$ cat config.mk
export PLATFORM = ihp-sg13g2
export DESIGN_NAME = jt7759_seq
export DESIGN_NICKNAME = d
export VERILOG_FILES = /design/src/rtl/jt7759_seq_pkg.sv /design/src/rtl/jt7759_seq_fifo.sv /design/src/rtl/jt7759_seq.sv
export SDC_FILE = /design/constraint.sdc
export NUM_CORES = 1
export LEC_CHECK = 0
export BUFFER_PORTS_ARGS = -buffer_cell sg13g2_buf_2
export CAP_MARGIN = 20
export CORE_UTILIZATION = 35
export CTS_CLUSTER_DIAMETER = 150
export DETAILED_ROUTE_END_ITERATION = 8
export GPL_TIMING_DRIVEN = 0
export HOLD_SLACK_MARGIN = 0.05
export PLACE_DENSITY = 0.5
export SKIP_CTS_REPAIR_TIMING = 1
export SLEW_MARGIN = 20
export SYNTH_ARGS = -nofsm -noshare
export SYNTH_HDL_FRONTEND = slang
export SYNTH_HIERARCHICAL = 1
export SYNTH_SLANG_ARGS = --single-unit
$ cat constraint.sdc
create_clock -name clk -period 2.1 [get_ports clk]
set_input_delay 0.42 -clock clk [delete_from_list [all_inputs] [get_ports clk]]
set_output_delay 0.42 -clock clk [all_outputs]
set_load 0.02 [all_outputs]
$ cat src/rtl/jt7759_seq_pkg.sv
// Shared constants and state encoding for the jt7759 phrase sequencer.
package jt7759_seq_pkg;

    localparam int unsigned DATA_W     = 8;
    localparam int unsigned FIFO_DEPTH = 4;
    localparam int unsigned PTR_W      = 2;
    localparam int unsigned CNT_W      = 3;
    localparam int unsigned STROBE_LEN = 2;
    localparam int unsigned TIMEOUT    = 255;
    localparam int unsigned TICK_W     = 8;
    localparam int unsigned STATE_W    = 5;

    typedef enum logic [STATE_W-1:0] {
        ST_IDLE    = 5'b00001,
        ST_STROBE  = 5'b00010,
        ST_WAITBSY = 5'b00100,
        ST_PLAYING = 5'b01000,
        ST_GAP     = 5'b10000
    } state_t;

endpackage

$ cat src/rtl/jt7759_seq_fifo.sv
// 4x8 phrase FIFO; a push into a full FIFO is accepted only when a pop frees a slot in the same cycle.
module jt7759_seq_fifo
    import jt7759_seq_pkg::*;
(
    input  logic              clk,
    input  logic              rst,
    input  logic              clr,
    input  logic              push,
    input  logic [DATA_W-1:0] din,
    input  logic              pop,
    output logic [DATA_W-1:0] head_c,
    output logic              full,
    output logic              empty
);

    logic [DATA_W-1:0] mem [FIFO_DEPTH];
    logic [PTR_W-1:0]  wr_ptr;
    logic [PTR_W-1:0]  rd_ptr;
    logic [CNT_W-1:0]  count_q;
    logic [CNT_W-1:0]  count_d;
    logic              push_ok;
    logic              pop_ok;

    assign pop_ok  = pop && !empty;
    assign push_ok = push && (!full || pop_ok);
    assign head_c  = mem[rd_ptr];

    always_comb begin
        count_d = count_q;
        case ({push_ok, pop_ok})
            2'b10:   count_d = count_q + CNT_W'(1);
            2'b01:   count_d = count_q - CNT_W'(1);
            default: count_d = count_q;
        endcase
    end

    always_ff @(posedge clk) begin
        if (push_ok) begin
            mem[wr_ptr] <= din;
        end
    end

    always_ff @(posedge clk) begin
        if (rst || clr) begin
            wr_ptr  <= '0;
            rd_ptr  <= '0;
            count_q <= '0;
            full    <= 1'b0;
            empty   <= 1'b1;
        end else begin
            if (push_ok) wr_ptr <= wr_ptr + PTR_W'(1);
            if (pop_ok)  rd_ptr <= rd_ptr + PTR_W'(1);
            count_q <= count_d;
            full    <= (count_d == CNT_W'(FIFO_DEPTH));
            empty   <= (count_d == CNT_W'(0));
        end
    end

endmodule

$ cat src/rtl/jt7759_seq.sv
// Queues CPU phrase requests and strobes them one at a time into a jt7759 ADPCM chip.
// Optional replay of the last phrase is enabled by defining JT7759_SEQ_LOOP_EN.
module jt7759_seq
    import jt7759_seq_pkg::*;
#(
    parameter int unsigned GAP = 8
) (
    input  logic              clk,
    input  logic              rst,
    input  logic              cen_ctl,
`ifdef JT7759_SEQ_LOOP_EN
    input  logic              loop,
`endif
    input  logic              cpu_wr,
    input  logic [DATA_W-1:0] cpu_din,
    input  logic              cpu_stop,
    output logic              full,
    output logic              empty,
    output logic              ovf,
    output logic              tout,
    input  logic              snd_busyn,
    output logic              snd_stn,
    output logic [DATA_W-1:0] snd_din,
    output logic              snd_rst
);

    localparam logic [TICK_W-1:0] STROBE_LAST  = TICK_W'(STROBE_LEN - 1);
    localparam logic [TICK_W-1:0] TIMEOUT_LAST = TICK_W'(TIMEOUT - 1);
    localparam logic [TICK_W-1:0] GAP_LAST     = TICK_W'(GAP - 1);

    state_t              state_q;
    state_t              state_d;
    logic [TICK_W-1:0]   cnt_q;
    logic [TICK_W-1:0]   cnt_d;
    logic                stn_d;
    logic [DATA_W-1:0]   din_d;
    logic                ovf_d;
    logic                tout_d;
    logic                pop_c;
    logic [DATA_W-1:0]   head_c;

    jt7759_seq_fifo u_fifo (
        .clk    (clk),
        .rst    (rst),
        .clr    (cpu_stop),
        .push   (cpu_wr && !cpu_stop),
        .din    (cpu_din),
        .pop    (pop_c),
        .head_c (head_c),
        .full   (full),
        .empty  (empty)
    );

    always_ff @(posedge clk) begin
        if (rst) begin
            state_q <= ST_IDLE;
            cnt_q   <= '0;
            snd_stn <= 1'b1;
            snd_din <= '0;
            snd_rst <= 1'b1;
            ovf     <= 1'b0;
            tout    <= 1'b0;
        end else begin
            state_q <= state_d;
            cnt_q   <= cnt_d;
            snd_stn <= stn_d;
            snd_din <= din_d;
            snd_rst <= cpu_stop;
            ovf     <= ovf_d;
            tout    <= tout_d;
        end
    end

    always_comb begin
        state_d = state_q;
        cnt_d   = cnt_q;
        stn_d   = snd_stn;
        din_d   = snd_din;
        tout_d  = tout;
        pop_c   = 1'b0;

        if (cen_ctl) begin
            case (state_q)
                ST_IDLE: begin
                    if (!empty && snd_busyn) begin
                        pop_c   = 1'b1;
                        din_d   = head_c;
                        stn_d   = 1'b0;
                        cnt_d   = '0;
                        state_d = ST_STROBE;
                    end
                end
                ST_STROBE: begin
                    if (cnt_q == STROBE_LAST) begin
                        stn_d   = 1'b1;
                        cnt_d   = '0;
                        state_d = ST_WAITBSY;
                    end else begin
                        cnt_d = cnt_q + TICK_W'(1);
                    end
                end
                ST_WAITBSY: begin
                    if (!snd_busyn) begin
                        cnt_d   = '0;
                        state_d = ST_PLAYING;
                    end else if (cnt_q == TIMEOUT_LAST) begin
                        tout_d  = 1'b1;
                        cnt_d   = '0;
                        state_d = ST_IDLE;
                    end else begin
                        cnt_d = cnt_q + TICK_W'(1);
                    end
                end
                ST_PLAYING: begin
                    if (snd_busyn) begin
                        cnt_d   = '0;
                        state_d = ST_GAP;
                    end
                end
                ST_GAP: begin
                    // GAP=0 still spends one tick here before returning to IDLE
                    if ((GAP == 0) || (cnt_q == GAP_LAST)) begin
                        cnt_d   = '0;
                        state_d = ST_IDLE;
`ifdef JT7759_SEQ_LOOP_EN
                        if (empty && loop) begin
                            stn_d   = 1'b0;
                            state_d = ST_STROBE;
                        end
`endif
                    end else begin
                        cnt_d = cnt_q + TICK_W'(1);
                    end
                end
                default: begin
                    cnt_d   = '0;
                    state_d = ST_IDLE;
                end
            endcase
        end

        // Abort wins over everything, independent of the control enable
        if (cpu_stop) begin
            pop_c   = 1'b0;
            cnt_d   = '0;
            stn_d   = 1'b1;
            state_d = ST_IDLE;
        end

        ovf_d = ovf | (cpu_wr & ~cpu_stop & full & ~pop_c);
    end

endmodule
* Word level (Yosys, flattened, before mapping)
Memory sizes are Yosys's and may differ from the RTL's. A register that Yosys moved wholly into a read port is not among the register bits.
Index checks and enable logic that the tools add are counted.
** Cells by class
- $add $sub $neg :: 5
- Bitwise gates (word level) :: 6
- Eq/ne operators :: 16
- Multiplexer cells :: 24
- Reduce and logical (&&, ||, !) cells :: 17
** Operator list (number)
- 8-bit two-way mux :: 6
- 8-bit case mux with 5 select lines :: 1
- 5-bit two-way mux :: 6
- 5-bit case mux with 5 select lines :: 1
- 8-bit by 1-bit adder with 8-bit output (second input constant) :: 1
- 8-bit by 1-bit == test with 1-bit output (second input constant) :: 1
- 8-bit by 3-bit == test with 1-bit output (second input constant) :: 1
- 8-bit == test (second input constant) :: 1
- 1-bit two-way mux :: 8
- 2-bit != test (second input constant) :: 4
- 4-bit AND reduction :: 2
- 3-bit case mux with 2 select lines :: 1
- 3-bit AND reduction :: 2
- 6-bit AND reduction :: 1
- 5-bit by 1-bit == test with 1-bit output (second input constant) :: 1
- 5-bit by 2-bit == test with 1-bit output (second input constant) :: 1
- 5-bit by 3-bit == test with 1-bit output (second input constant) :: 1
- 5-bit by 4-bit == test with 1-bit output (second input constant) :: 1
- 5-bit == test (second input constant) :: 1
- 2-bit by 1-bit adder with 2-bit output (second input constant) :: 2
- 1-bit logical AND :: 4
- 3-bit by 1-bit adder with 3-bit output (second input constant) :: 1
- 1-bit AND :: 3
- 3-bit == test (second input constant) :: 1
- 12 further kinds :: 16
** Storage, ports and cells
- Memories kept :: 1
- Memory bits (writable) :: 32
- Output and inout bits :: 14
- Register bits :: 26
** Memories
- u_fifo.mem :: words 4, bits a word 8, rd ports 1, clocked after Yosys merged registers in 1, wr ports 1, RTL line jt7759_seq_fifo.sv:16 : logic [DATA_W-1:0] mem [FIFO_DEPTH];

* Depth between registers and ports, before layout
Gate-level depths: netlist of the first run.
- Word-level depth :: 12
- Mapped depth :: 11
- Mapped depth without buffers :: 8

* Modules after synthesis
Netlist of the first run, hierarchy kept.
** Modules (own cells, without submodules)
- jt7759_seq_fifo :: times used 1, area an instance 3530.8 sq um, cells an instance 135, sequential area each 2106.5 sq um
- jt7759_seq :: times used 1, area an instance 2545.4 sq um, cells an instance 167, sequential area each 1224.7 sq um

* Worst setup path before layout of the first run
No wires, ideal clock.
- Path kind :: input port to flip-flop
- Start :: input cen_ctl
- End :: memory u_fifo.mem[0][0]
- Stages on the path :: 8
- Arrival time :: 1655 ps
- Path slack :: 323 ps
- Library setup time :: 122 ps
- Cells stage by stage :: nand2_1 or3_1 buf_1 nor2_1 nand2b_2 a21o_2 nor3_2 mux2_1
** On the way
- Word-level cells in the longest chain between the ends :: 7
** Ends and longest elaborated chain
- from (decl) :: RTL line jt7759_seq.sv:10 : input logic cen_ctl,
- 1-bit two-way mux :: RTL line jt7759_seq.sv:82 : if (cen_ctl) begin
- 1-bit two-way mux :: RTL line jt7759_seq.sv:143 : if (cpu_stop) begin
- via pop_c :: RTL line jt7759_seq.sv:39 : logic pop_c;
- 1-bit logical AND :: RTL line jt7759_seq_fifo.sv:24 : assign pop_ok = pop && !empty;
- 1-bit logical OR :: RTL line jt7759_seq_fifo.sv:25 : assign push_ok = push && (!full || pop_ok);
- 1-bit logical AND :: RTL line jt7759_seq_fifo.sv:25
- 1-bit two-way mux :: RTL line jt7759_seq_fifo.sv:38 : if (push_ok) begin
- 1-bit two-way mux (not written as such) :: RTL line jt7759_seq_fifo.sv:39 : mem[wr_ptr] <= din;
- to (decl) :: RTL line jt7759_seq_fifo.sv:16
The timed path passes the listed nets, and every way through them passes these cells.

* Worst setup path in the final report of the first run
- Start :: register state_q[4]
- End :: memory u_fifo.mem[0][6]
** On the way
- Word-level cells in the longest chain between the ends :: 9
** Ends and longest elaborated chain
- from (decl) :: RTL line jt7759_seq.sv:31 : state_t state_q;
- from (signal assigned) :: RTL line jt7759_seq.sv:64 : state_q <= state_d;
- 5-bit by 1-bit == test with 1-bit output :: RTL line jt7759_seq.sv:83 : case (state_q)
- 1-bit two-way mux :: RTL line jt7759_seq.sv:83
- 1-bit two-way mux :: RTL line jt7759_seq.sv:82
- 1-bit two-way mux :: RTL line jt7759_seq.sv:143
- via pop_c :: RTL line jt7759_seq.sv:39
- 1-bit logical AND :: RTL line jt7759_seq_fifo.sv:24
- 1-bit logical OR :: RTL line jt7759_seq_fifo.sv:25
- 1-bit logical AND :: RTL line jt7759_seq_fifo.sv:25
- 1-bit two-way mux :: RTL line jt7759_seq_fifo.sv:38
- 1-bit two-way mux (not written as such) :: RTL line jt7759_seq_fifo.sv:39
The timed path passes the listed nets, and every way through them passes these cells.

==> impl_metrics.tcl, run 1 <==
set metrics [dict create \
    multiInputGateArea_um2 2590 \
    dr.first_iter.drc_count 139 \
    firstDrtPassIters 4 \
    r2r_cells 13 \
    netlist_instances 302 \
    htree_levels 4 \
    grt_max_degree 17 \
    viasPerCell 5.57 \
    grt_pass1_wl_um 15700 \
    num-fill-cells 1029 \
    grt_antenna_before_repair 0 \
    critPathCaptureType "flip-flop" \
    floorplan.initialDensity 0.361 \
    hpwlAfterDp_um 7140 \
    overflow 0 \
    place_inst 402 \
    ir_drop_mv 3.16 \
    drive_gt1_frac 0.164 \
    crit_required_ns 2.32 \
    synth_top_area_frac 0.548 \
    max-cap-violations 0 \
    synth_area_um2 6080 \
    max_clock_freq_ghz 0.518 \
    core-area_um2 16800 \
    power_per_cell_area_nw_per_um2 402 \
    cts_buffers 17 \
    drv_fanout 1 \
    route.antenna.remaining_nets 0 \
    seq_area_um2 3330 \
    power_mw 2.99 \
    yosys_warnings 4 \
    synth_top_cell_by_area "dfrbpq_1" \
    drv_slew 0 \
    wl_um 9860 \
    clkLatencyLatePin_ns 0.33 \
    final_hold_viol_count 0 \
    arrival_ns 2.15 \
    final_cell_mix "dfrbpq_1 (68), tiehi (68), mux2_1 (33)" \
    violations "max-fanout violations" \
    cts.sinks 68 \
    grt_pass1_vias 2521 \
    track_usage 0.0507 \
    setup_tns_ns 0 \
    area_delta_synth_final_pct 22.2 \
    synth_cell_types 42 \
    num_tap_cells 0 \
    worstMarginPinSlew_ns 0.437 \
    status "finished with violations" \
    leakage_nw 619 \
    die_area_um2 27800 \
    ys_top_cells_by_area "dfrbpq_1 (55%), mux2_1 (9.9%), mux4_1 (5.0%)" \
    ys.flop_type "dfrbpq_1" \
    gp_congestion 0.454 \
    holdPathStages 3 \
    path_clk_slew_ns 0.03 \
    max_slew_margin 0.826 \
    ys_ff_latch 68 \
    fin_nets 442 \
    worst-setup-path-type "flip-flop to flip-flop" \
    cp_max_fo 8 \
    cts_tree "done" \
    portBuffers 27 \
    period_share 0.919 \
    clockBufferDepth 2 \
    startpoint_type "flip-flop" \
    insertedDiodeCount 0 \
    fin_skew_ns 0.00235 \
    num_io_pins 28 \
    rsz0062_at_grt "false" \
    fin_crit_ns 1.93 \
    vias 2438 \
    drc 0 \
    holdWs_ns 0.284 \
    setup_viol 0 \
    ys_seq_area_frac 0.548 \
    die_h_um 167 \
    avgSynthCellArea_um2 20.1 \
    hp-class "input pin to flip-flop" \
    cts-root-buf "buf_4" \
    postLayoutCoreUtil 0.441 \
    stdcell_count 438 \
    wl_per_cell_um 22.5 \
    rows 34 \
    die_x_um 167 \
]
==> synthesized netlist by cell type, drive strengths merged, types with 4 or more instances <==
cell type  count
nor2b          6
mux2          34
nand3         16
nor3          11
nor4           6
a21o           4
nand2b         4
inv           12
buf            9
xnor2          5
or2            4
nand2         27
nor2          22
o21ai         14
dfrbpq        68
or3            4
a22oi          5
mux4           8
a21oi         24
==> area by class of cell <==
| class | count | share of cell area |
|---|---|---|
| buffer | 9 | 0.0120 |
| inverter | 12 | 0.00880 |
| timing repair buffer | 41 | 0.0540 |
| tie | 68 | 0.0665 |
| clock buffer | 17 | 0.0528 |
| multi-input combinational | 211 | 0.348 |
| clock inverter | 12 | 0.00880 |
| sequential | 68 | 0.449 |
==> worst max-delay path, cell delays in order (launching register included) <==
cell	delay, ns
dfrbpq_1	0.17
buf_4	0.07
buf_2	0.11
nor2_2	0.09
nand3_1	0.13
or3_1	0.17
buf_1	0.09
buf_2	0.13
nor2_1	0.11
nand2b_2	0.12
a21o_2	0.20
nor3_2	0.13
buf_8	0.12
mux2_1	0.16
==> state kept, by name, summed over array words and instances (netlist names), named ones only <==
register	cells
snd_stn	1
u_fifo/full	1
state_q	5
snd_rst	1
u_fifo/wr_ptr	2
u_fifo/empty	1
tout	1
snd_din	8
u_fifo/mem	32
u_fifo/rd_ptr	2
cnt_q	8
ovf	1
u_fifo/count_q	3
==> where the power goes <==
group	switching [mW]	internal, mW
Combinational	0.0638	0.0810
Sequential	0.0280	1.84
Clock	0.378	0.591
Total	0.469	2.52
==> path summary, 6_finish.rpt <==
path / from / to / slack [ns]
worst min-delay path: cen_ctl / snd_stn / 0.28
worst max register to register: state_q[4] / u_fifo/mem[0][6] / 0.17
worst max-delay path: state_q[4] / u_fifo/mem[0][6] / 0.17
worst min register to register: ovf / ovf / 0.30
==> routing by layer <==
| metal | global-route usage | share of wire | wire length (µm) |
|---|---|---|---|
| Metal2 | 0.131 | 0.56 | 5570 |
| Metal3 | 0.0778 | 0.43 | 4210 |
| Metal4 | 0 | 0.0084 | 83 |
| Metal5 | 0 | 0 | 0 |
==> cell families after synthesis <==
logic type             synth area share
XOR/XNOR                         0.0167
AND/OR/NAND/NOR                   0.178
other                           0.00239
AO/OA/AOI/OAI                    0.0776
multiplexers                      0.152
flip-flops                        0.548
buffers and inverters            0.0254
==> metrics by stage <==
| step | cell area [µm²] | setup slack [ns] |
|---|---|---|
| floorplan | 6560 | 0.323 |
| global placement | 6800 | -0.159 |
| detailed placement | 6850 | -0.240 |
| CTS | 7310 | -0.265 |
| global route | 7420 | 0.0245 |
| finish | 7420 | 0.171 |
Note: power is estimated with default switching activity, not from simulation.
==> inputs of run 2 (changes only) <==
==> constraint.sdc (replaced) <==
create_clock -name clk -period 2.5 [get_ports clk]
set_input_delay 0.5 -clock clk [delete_from_list [all_inputs] [get_ports clk]]
set_output_delay 0.5 -clock clk [all_outputs]
set_load 0.02 [all_outputs]
==> run 2 against run 1 <==
The flow still finishes with violations (max-fanout violations). Sequential share of layout area up 0.26 points. Core utilization down 0.26 points. Critical path depth unchanged. Sequential power down 16%. Hold slack better by 0.014 ns. Register-to-register slack better by 0.21 ns. Clock skew about the same. Cell area down 0.59%. Die area unchanged. Sequential cell count unchanged. Via count down 1.2%. First-iteration DRC count down 7.2%.
==> impl_metrics.tcl, run 2 (same netlist as run 1, synthesis figures left out) <==
set metrics [dict create \
    top_register "u_fifo/mem" \
    num_tap_cells 0 \
    hpwlAfterDp_um 7140 \
    wl_per_cell_um 22.6 \
    setup_viol 0 \
    leakage_nw 622 \
    ir_drop_mv 2.66 \
    hp-class "flip-flop to flip-flop" \
    place_inst 402 \
    stdcell_count 434 \
    portBuffers 27 \
    grt_pass1_wl_um 15700 \
    path_clk_slew_ns 0.03 \
    setup.worst_path.start "state_q[3]" \
    insertedDiodeCount 0 \
    slowest_stage "a21oi_1" \
    drc 0 \
    setup_tns_ns 0 \
    max-cap-violations 0 \
    cp_max_fo 8 \
    top_regs "u_fifo/mem x32, cnt_q x8, snd_din x8" \
    die_h_um 167 \
    cp_top_family "simple AND/OR/NAND/NOR gates" \
    cts-root-buf "buf_4" \
    viasPerCell 5.55 \
    reg2reg_to "u_fifo/mem[3][2]" \
    arrival_ns 2.34 \
    cts_buffers 17 \
    max_clock_freq_ghz 0.471 \
    die_area_um2 27800 \
    cts_tree "done" \
    path_buf_inv 5 \
    metal2Wirelength_um 5440 \
    startpoint_type "flip-flop" \
    gp_congestion 0.454 \
    drive_gt1_frac 0.154 \
    core-area_um2 16800 \
    drv_slew 0 \
    die_x_um 167 \
    crit_cells 13 \
    grt_pass1_vias 2521 \
    overflow 0 \
    fin_crit_ns 2.12 \
    area_delta_synth_final_pct 21.4 \
    crit_required_ns 2.72 \
    highest_layer "Metal4" \
    worst-setup-path-type "flip-flop to flip-flop" \
    period_share 0.849 \
    cp-endpoint "u_fifo/mem[3][2]" \
    largest_reg_flops 32 \
    max_stage_delay_ns 0.20 \
    rsz0062_at_grt "false" \
    r2r-start "state_q[3]" \
    wl_um 9790 \
    vias 2408 \
    status "finished with violations" \
    worstMarginPinSlew_ns 0.436 \
    critPathCaptureType "flip-flop" \
    floorplan.initialDensity 0.361 \
    clockBufferDepth 2 \
    final_hold_viol_count 0 \
    htree_levels 4 \
    cp_common_cell "buf_1" \
    grt_antenna_before_repair 0 \
    firstDrtPassIters 4 \
    power_per_cell_area_nw_per_um2 340 \
    wl_metal4_um 173 \
    track_usage 0.0507 \
    r2r_slack_ns 0.38 \
    clkLatencyLatePin_ns 0.33 \
    route.antenna.remaining_nets 0 \
    violations "max-fanout violations" \
    final_cell_mix "dfrbpq_1 (68), tiehi (68), mux2_1 (33)" \
    cts.sinks 68 \
    fin_skew_ns 0.00235 \
    drv_fanout 1 \
    fin_nets 438 \
    dr.first_iter.drc_count 129 \
    max_slew_margin 0.826 \
    wl_metal3_um 4170 \
    rows 34 \
    grt_max_degree 17 \
    r2r_cells 13 \
    cp_cell_sequence "buf_4 -> buf_1 -> nor2_1 -> nand3_1 -> or3_1 -> buf_1 -> buf_1 -> nor2_1 -> nand2b_2 -> a21oi_1 -> nand3_1 -> buf_2 -> mux2_1" \
    num_io_pins 28 \
]
[run 2: cell count changes in the layout (fill, tap and decap cells not counted), sizes merged]
cell and delta:
buf -4
[run 2: how the worst min path moves through the flow]
stage	start	endpoint	cells after the start
after floorplan	cnt_q[1]	cnt_q[1]	2
after global placement	snd_din[3]	snd_din[3]	2
after detailed placement	ovf	ovf	2
after CTS	ovf	ovf	2
after global routing	u_fifo/mem[0][3]	u_fifo/mem[0][3]	1
final	ovf	ovf	2
[run 2: metrics by stage]
step	area [µm²]	hold WS, ns	setup WS [ns]	utilization	total power [mW]
finish	7380	0.298	0.379	0.438	2.51
detailed placement	6850	0.293	0.0873	0.407	1.71
floorplan	6560	0.295	0.643	-	1.67
global placement	6800	0.291	0.161	0.404	1.71
global route	7380	0.323	0.155	0.438	2.60
CTS	7310	0.304	0.135	0.434	2.53
[run 2: worst min-delay path, stage by stage (launching register included)]
cell and delay (ns):
dfrbpq_1 0.18, inv_1 0.03, a21oi_1 0.05
[run 2: report_power, final]
part / total, mW / switching, mW / internal (mW)
Clock: 0.814 / 0.317 / 0.496
Combinational: 0.121 / 0.0531 / 0.0679
Sequential: 1.57 / 0.0236 / 1.55
Total: 2.51 / 0.394 / 2.11
[run 2: layout make-up]
| class | count | area (µm²) |
|---|---|---|
| Buffer | 9 | 88.9 |
| Clock buffer | 17 | 392 |
| Clock inverter | 12 | 65.3 |
| Fill cell | 1028 | 9460 |
| Inverter | 12 | 65.3 |
| Multi-Input combinational cell | 211 | 2580 |
| Sequential cell | 68 | 3330 |
| Tie cell | 68 | 494 |
| Timing Repair Buffer | 37 | 367 |
[run 2: metal layers]
metal	GRT usage	up-vias
Metal5	0	-
Metal3	0.0778	29
Metal4	0	0
Metal2	0.131	1045
Metal1	-	1334
==> inputs of run 3 (changes only) <==
--- a/config.mk
+++ b/config.mk
@@ -5,6 +5,7 @@
 export SDC_FILE = /design/constraint.sdc
 export NUM_CORES = 1
 export LEC_CHECK = 0
+export ABC_AREA = 1
 export BUFFER_PORTS_ARGS = -buffer_cell sg13g2_buf_2
 export CAP_MARGIN = 20
 export CORE_UTILIZATION = 35
==> constraint.sdc (replaced) <==
create_clock -name clk -period 2.2 [get_ports clk]
set_input_delay 0.44 -clock clk [delete_from_list [all_inputs] [get_ports clk]]
set_output_delay 0.44 -clock clk [all_outputs]
set_load 0.02 [all_outputs]
==> run 3 against run 2 <==
Core utilization grew 0.35 points. Combinational power is 37% higher. Non-clock buffer count grew 10. Critical endpoint is now u_fifo/mem[2][5]. Highest routed layer unchanged. Cell area increased by 2.3%. Hold slack got worse by 0.013 ns. Sequential cell count unchanged. Clock-buffer cell count stayed put. Sequential share of layout area is 1.0 points lower. The run still ends with max-fanout violations unresolved. Register-to-register slack got worse by 0.18 ns. Largest power group unchanged. First-iteration DRC count down 10%.
==> impl_metrics.tcl, run 3 <==
set metrics [dict create \
    grt_pass1_vias 2977 \
    setup_tns_ns 0 \
    postLayoutCoreUtil 0.442 \
    metal2Wirelength_um 5810 \
    startpoint_type "flip-flop" \
    htree_levels 4 \
    max_clock_freq_ghz 0.500 \
    cp_cell_sequence "nand2b_1 -> nor2b_1 -> nand3_1 -> buf_1 -> buf_2 -> buf_2 -> buf_2 -> nor2_1 -> nand2_2 -> a21oi_2 -> nand3_1 -> buf_2 -> buf_4 -> buf_2 -> o21ai_1" \
    max-cap-violations 0 \
    overflow 0 \
    crit_required_ns 2.40 \
    num_tap_cells 0 \
    num-fill-cells 1075 \
    viasPerCell 5.18 \
    cp_top_family "buffers and inverters" \
    num_io_pins 28 \
    route.antenna.remaining_nets 0 \
    path_clk_slew_ns 0.03 \
    portBuffers 27 \
    grt_pass1_wl_um 18200 \
    track_usage 0.0574 \
    status "finished with violations" \
    power_per_cell_area_nw_per_um2 381 \
    top_regs "u_fifo/mem x32, cnt_q x8, snd_din x8" \
    path_buf_inv 7 \
    die_h_um 168 \
    synth_top_area_frac 0.534 \
    period_share 0.908 \
    largest_reg_flops 32 \
    fin_skew_ns 0.00357 \
    synth.most_common_cell "nand2_1" \
    clockBufferDepth 2 \
    grt_antenna_before_repair 0 \
    drv_slew 0 \
    final_cell_mix "nand2_1 (77), dfrbpq_1 (68), tiehi (68)" \
    hp-class "flip-flop to flip-flop" \
    yosys_warnings 4 \
    drive_gt1_frac 0.164 \
    wl_metal4_um 101 \
    worst-setup-path-type "flip-flop to flip-flop" \
    ys_seq_area_frac 0.534 \
    stdcell_count 550 \
    hpwlAfterDp_um 8370 \
    ys_ff_latch 68 \
    core-area_um2 17100 \
    cts_tree "done" \
    wl_per_cell_um 20.3 \
    area_delta_synth_final_pct 21.1 \
    max_slew_margin 0.910 \
    dr.first_iter.drc_count 116 \
    cp_common_cell "buf_2" \
    highest_layer "Metal4" \
    rows 34 \
    clkLatencyLatePin_ns 0.33 \
    cts-root-buf "buf_4" \
    netlist_instances 412 \
    die_area_um2 28400 \
    floorplan.initialDensity 0.365 \
    layout_commonest_cell "nand2_1" \
    synth_cell_types 26 \
    wl_metal3_um 5270 \
    power_mw 2.88 \
    yosys-top-cells-count "nand2_1 (77), dfrbpq_1 (68), inv_1 (47), a21oi_1 (43), o21ai_1 (36)" \
    final_hold_viol_count 0 \
    cts_buffers 17 \
    fin_nets 554 \
    avgSynthCellArea_um2 15.1 \
    synth_top_cell_by_area "dfrbpq_1" \
    gp_congestion 0.446 \
    leakage_nw 623 \
    vias 2848 \
    ys_top_cells_by_area "dfrbpq_1 (53%), nand2_1 (9.0%), a21oi_1 (6.3%)" \
    wl_um 11200 \
    cts.sinks 68 \
    worstMarginPinSlew_ns 0.226 \
    cp_max_fo 8 \
    die_x_um 168 \
    place_inst 515 \
    slowest_stage "dfrbpq_1" \
    arrival_ns 2.20 \
    violations "max-fanout violations" \
    holdWs_ns 0.285 \
    drv_fanout 1 \
    max_stage_delay_ns 0.21 \
    insertedDiodeCount 0 \
    drc 0 \
    ys.flop_type "dfrbpq_1" \
    fin_crit_ns 2.00 \
    critPathCaptureType "flip-flop" \
    firstDrtPassIters 4 \
    setup_viol 0 \
    grt_max_degree 17 \
    synth_area_um2 6230 \
    ir_drop_mv 3.24 \
    top_register "u_fifo/mem" \
]
[run 3: cell count changes in the layout (fill, tap and decap cells not counted), sizes merged, moves of 6 or more]
| cell | delta |
|---|---|
| mux2 | -34 |
| mux4 | -8 |
| nand3 | +7 |
| buf | +10 |
| a21oi | +21 |
| nor2 | +19 |
| nand2 | +59 |
| nor4 | -6 |
| inv | +42 |
| o21ai | +22 |
[run 3: cells by family after synthesis]
logic type | synth area share
AO/OA/AOI/OAI | 0.134
XOR/XNOR | 0.0116
buffers and inverters | 0.0754
flip-flops | 0.534
other | 0.00233
AND/OR/NAND/NOR | 0.243
[run 3: final timing paths]
check                             startpoint          endpoint  slack (ns)  cells after the start
worst min register to register    snd_din[0]        snd_din[0]        0.29                      2
worst max-delay path            u_fifo/empty  u_fifo/mem[2][5]        0.20                     15
worst min-delay path              snd_din[0]        snd_din[0]        0.29                      2
worst max register to register  u_fifo/empty  u_fifo/mem[2][5]        0.20                     15
[run 3: layout make-up]
| class | instances | area [µm²] | area share |
|---|---|---|---|
| plain buffers | 13 | 161 | 0.0214 |
| clock buffers | 17 | 392 | 0.0519 |
| clock inverters | 12 | 65.3 | 0.00865 |
| inverters | 54 | 314 | 0.0416 |
| multi-input cells | 275 | 2420 | 0.320 |
| flip-flops and latches | 68 | 3330 | 0.441 |
| tie cells | 68 | 494 | 0.0654 |
| repair buffers | 43 | 372 | 0.0493 |
[run 3: worst reg2reg max path, stage delays in order (launching register included)]
cell and delay (ns):
dfrbpq_1 0.21, nand2b_1 0.12, nor2b_1 0.06, nand3_1 0.12, buf_1 0.11, buf_2 0.12
buf_2 0.10, buf_2 0.13, nor2_1 0.09, nand2_2 0.11, a21oi_2 0.12, nand3_1 0.09
buf_2 0.14, buf_4 0.11, buf_2 0.13, o21ai_1 0.10
[run 3: report_power, final]
| part | switching [mW] | internal [mW] |
|---|---|---|
| Combinational | 0.102 | 0.0634 |
| Clock | 0.367 | 0.564 |
| Sequential | 0.0249 | 1.75 |
[run 3: stage by stage]
step / setup slack [ns] / cell area, µm²
4_1_cts: -0.178 / 7490
2_1_floorplan: 0.521 / 6710
5_1_grt: -0.00653 / 7550
6_report: 0.201 / 7550
3_3_place_gp: 0.0638 / 6960
3_5_place_dp: -0.384 / 7030
[run 3: routing by layer]
layer   vias to the layer above  global-route usage
Metal1                     1583                   -
Metal4                        0            0.000964
Metal2                     1239               0.135
Metal3                       26              0.0977
Metal5                        -                   0
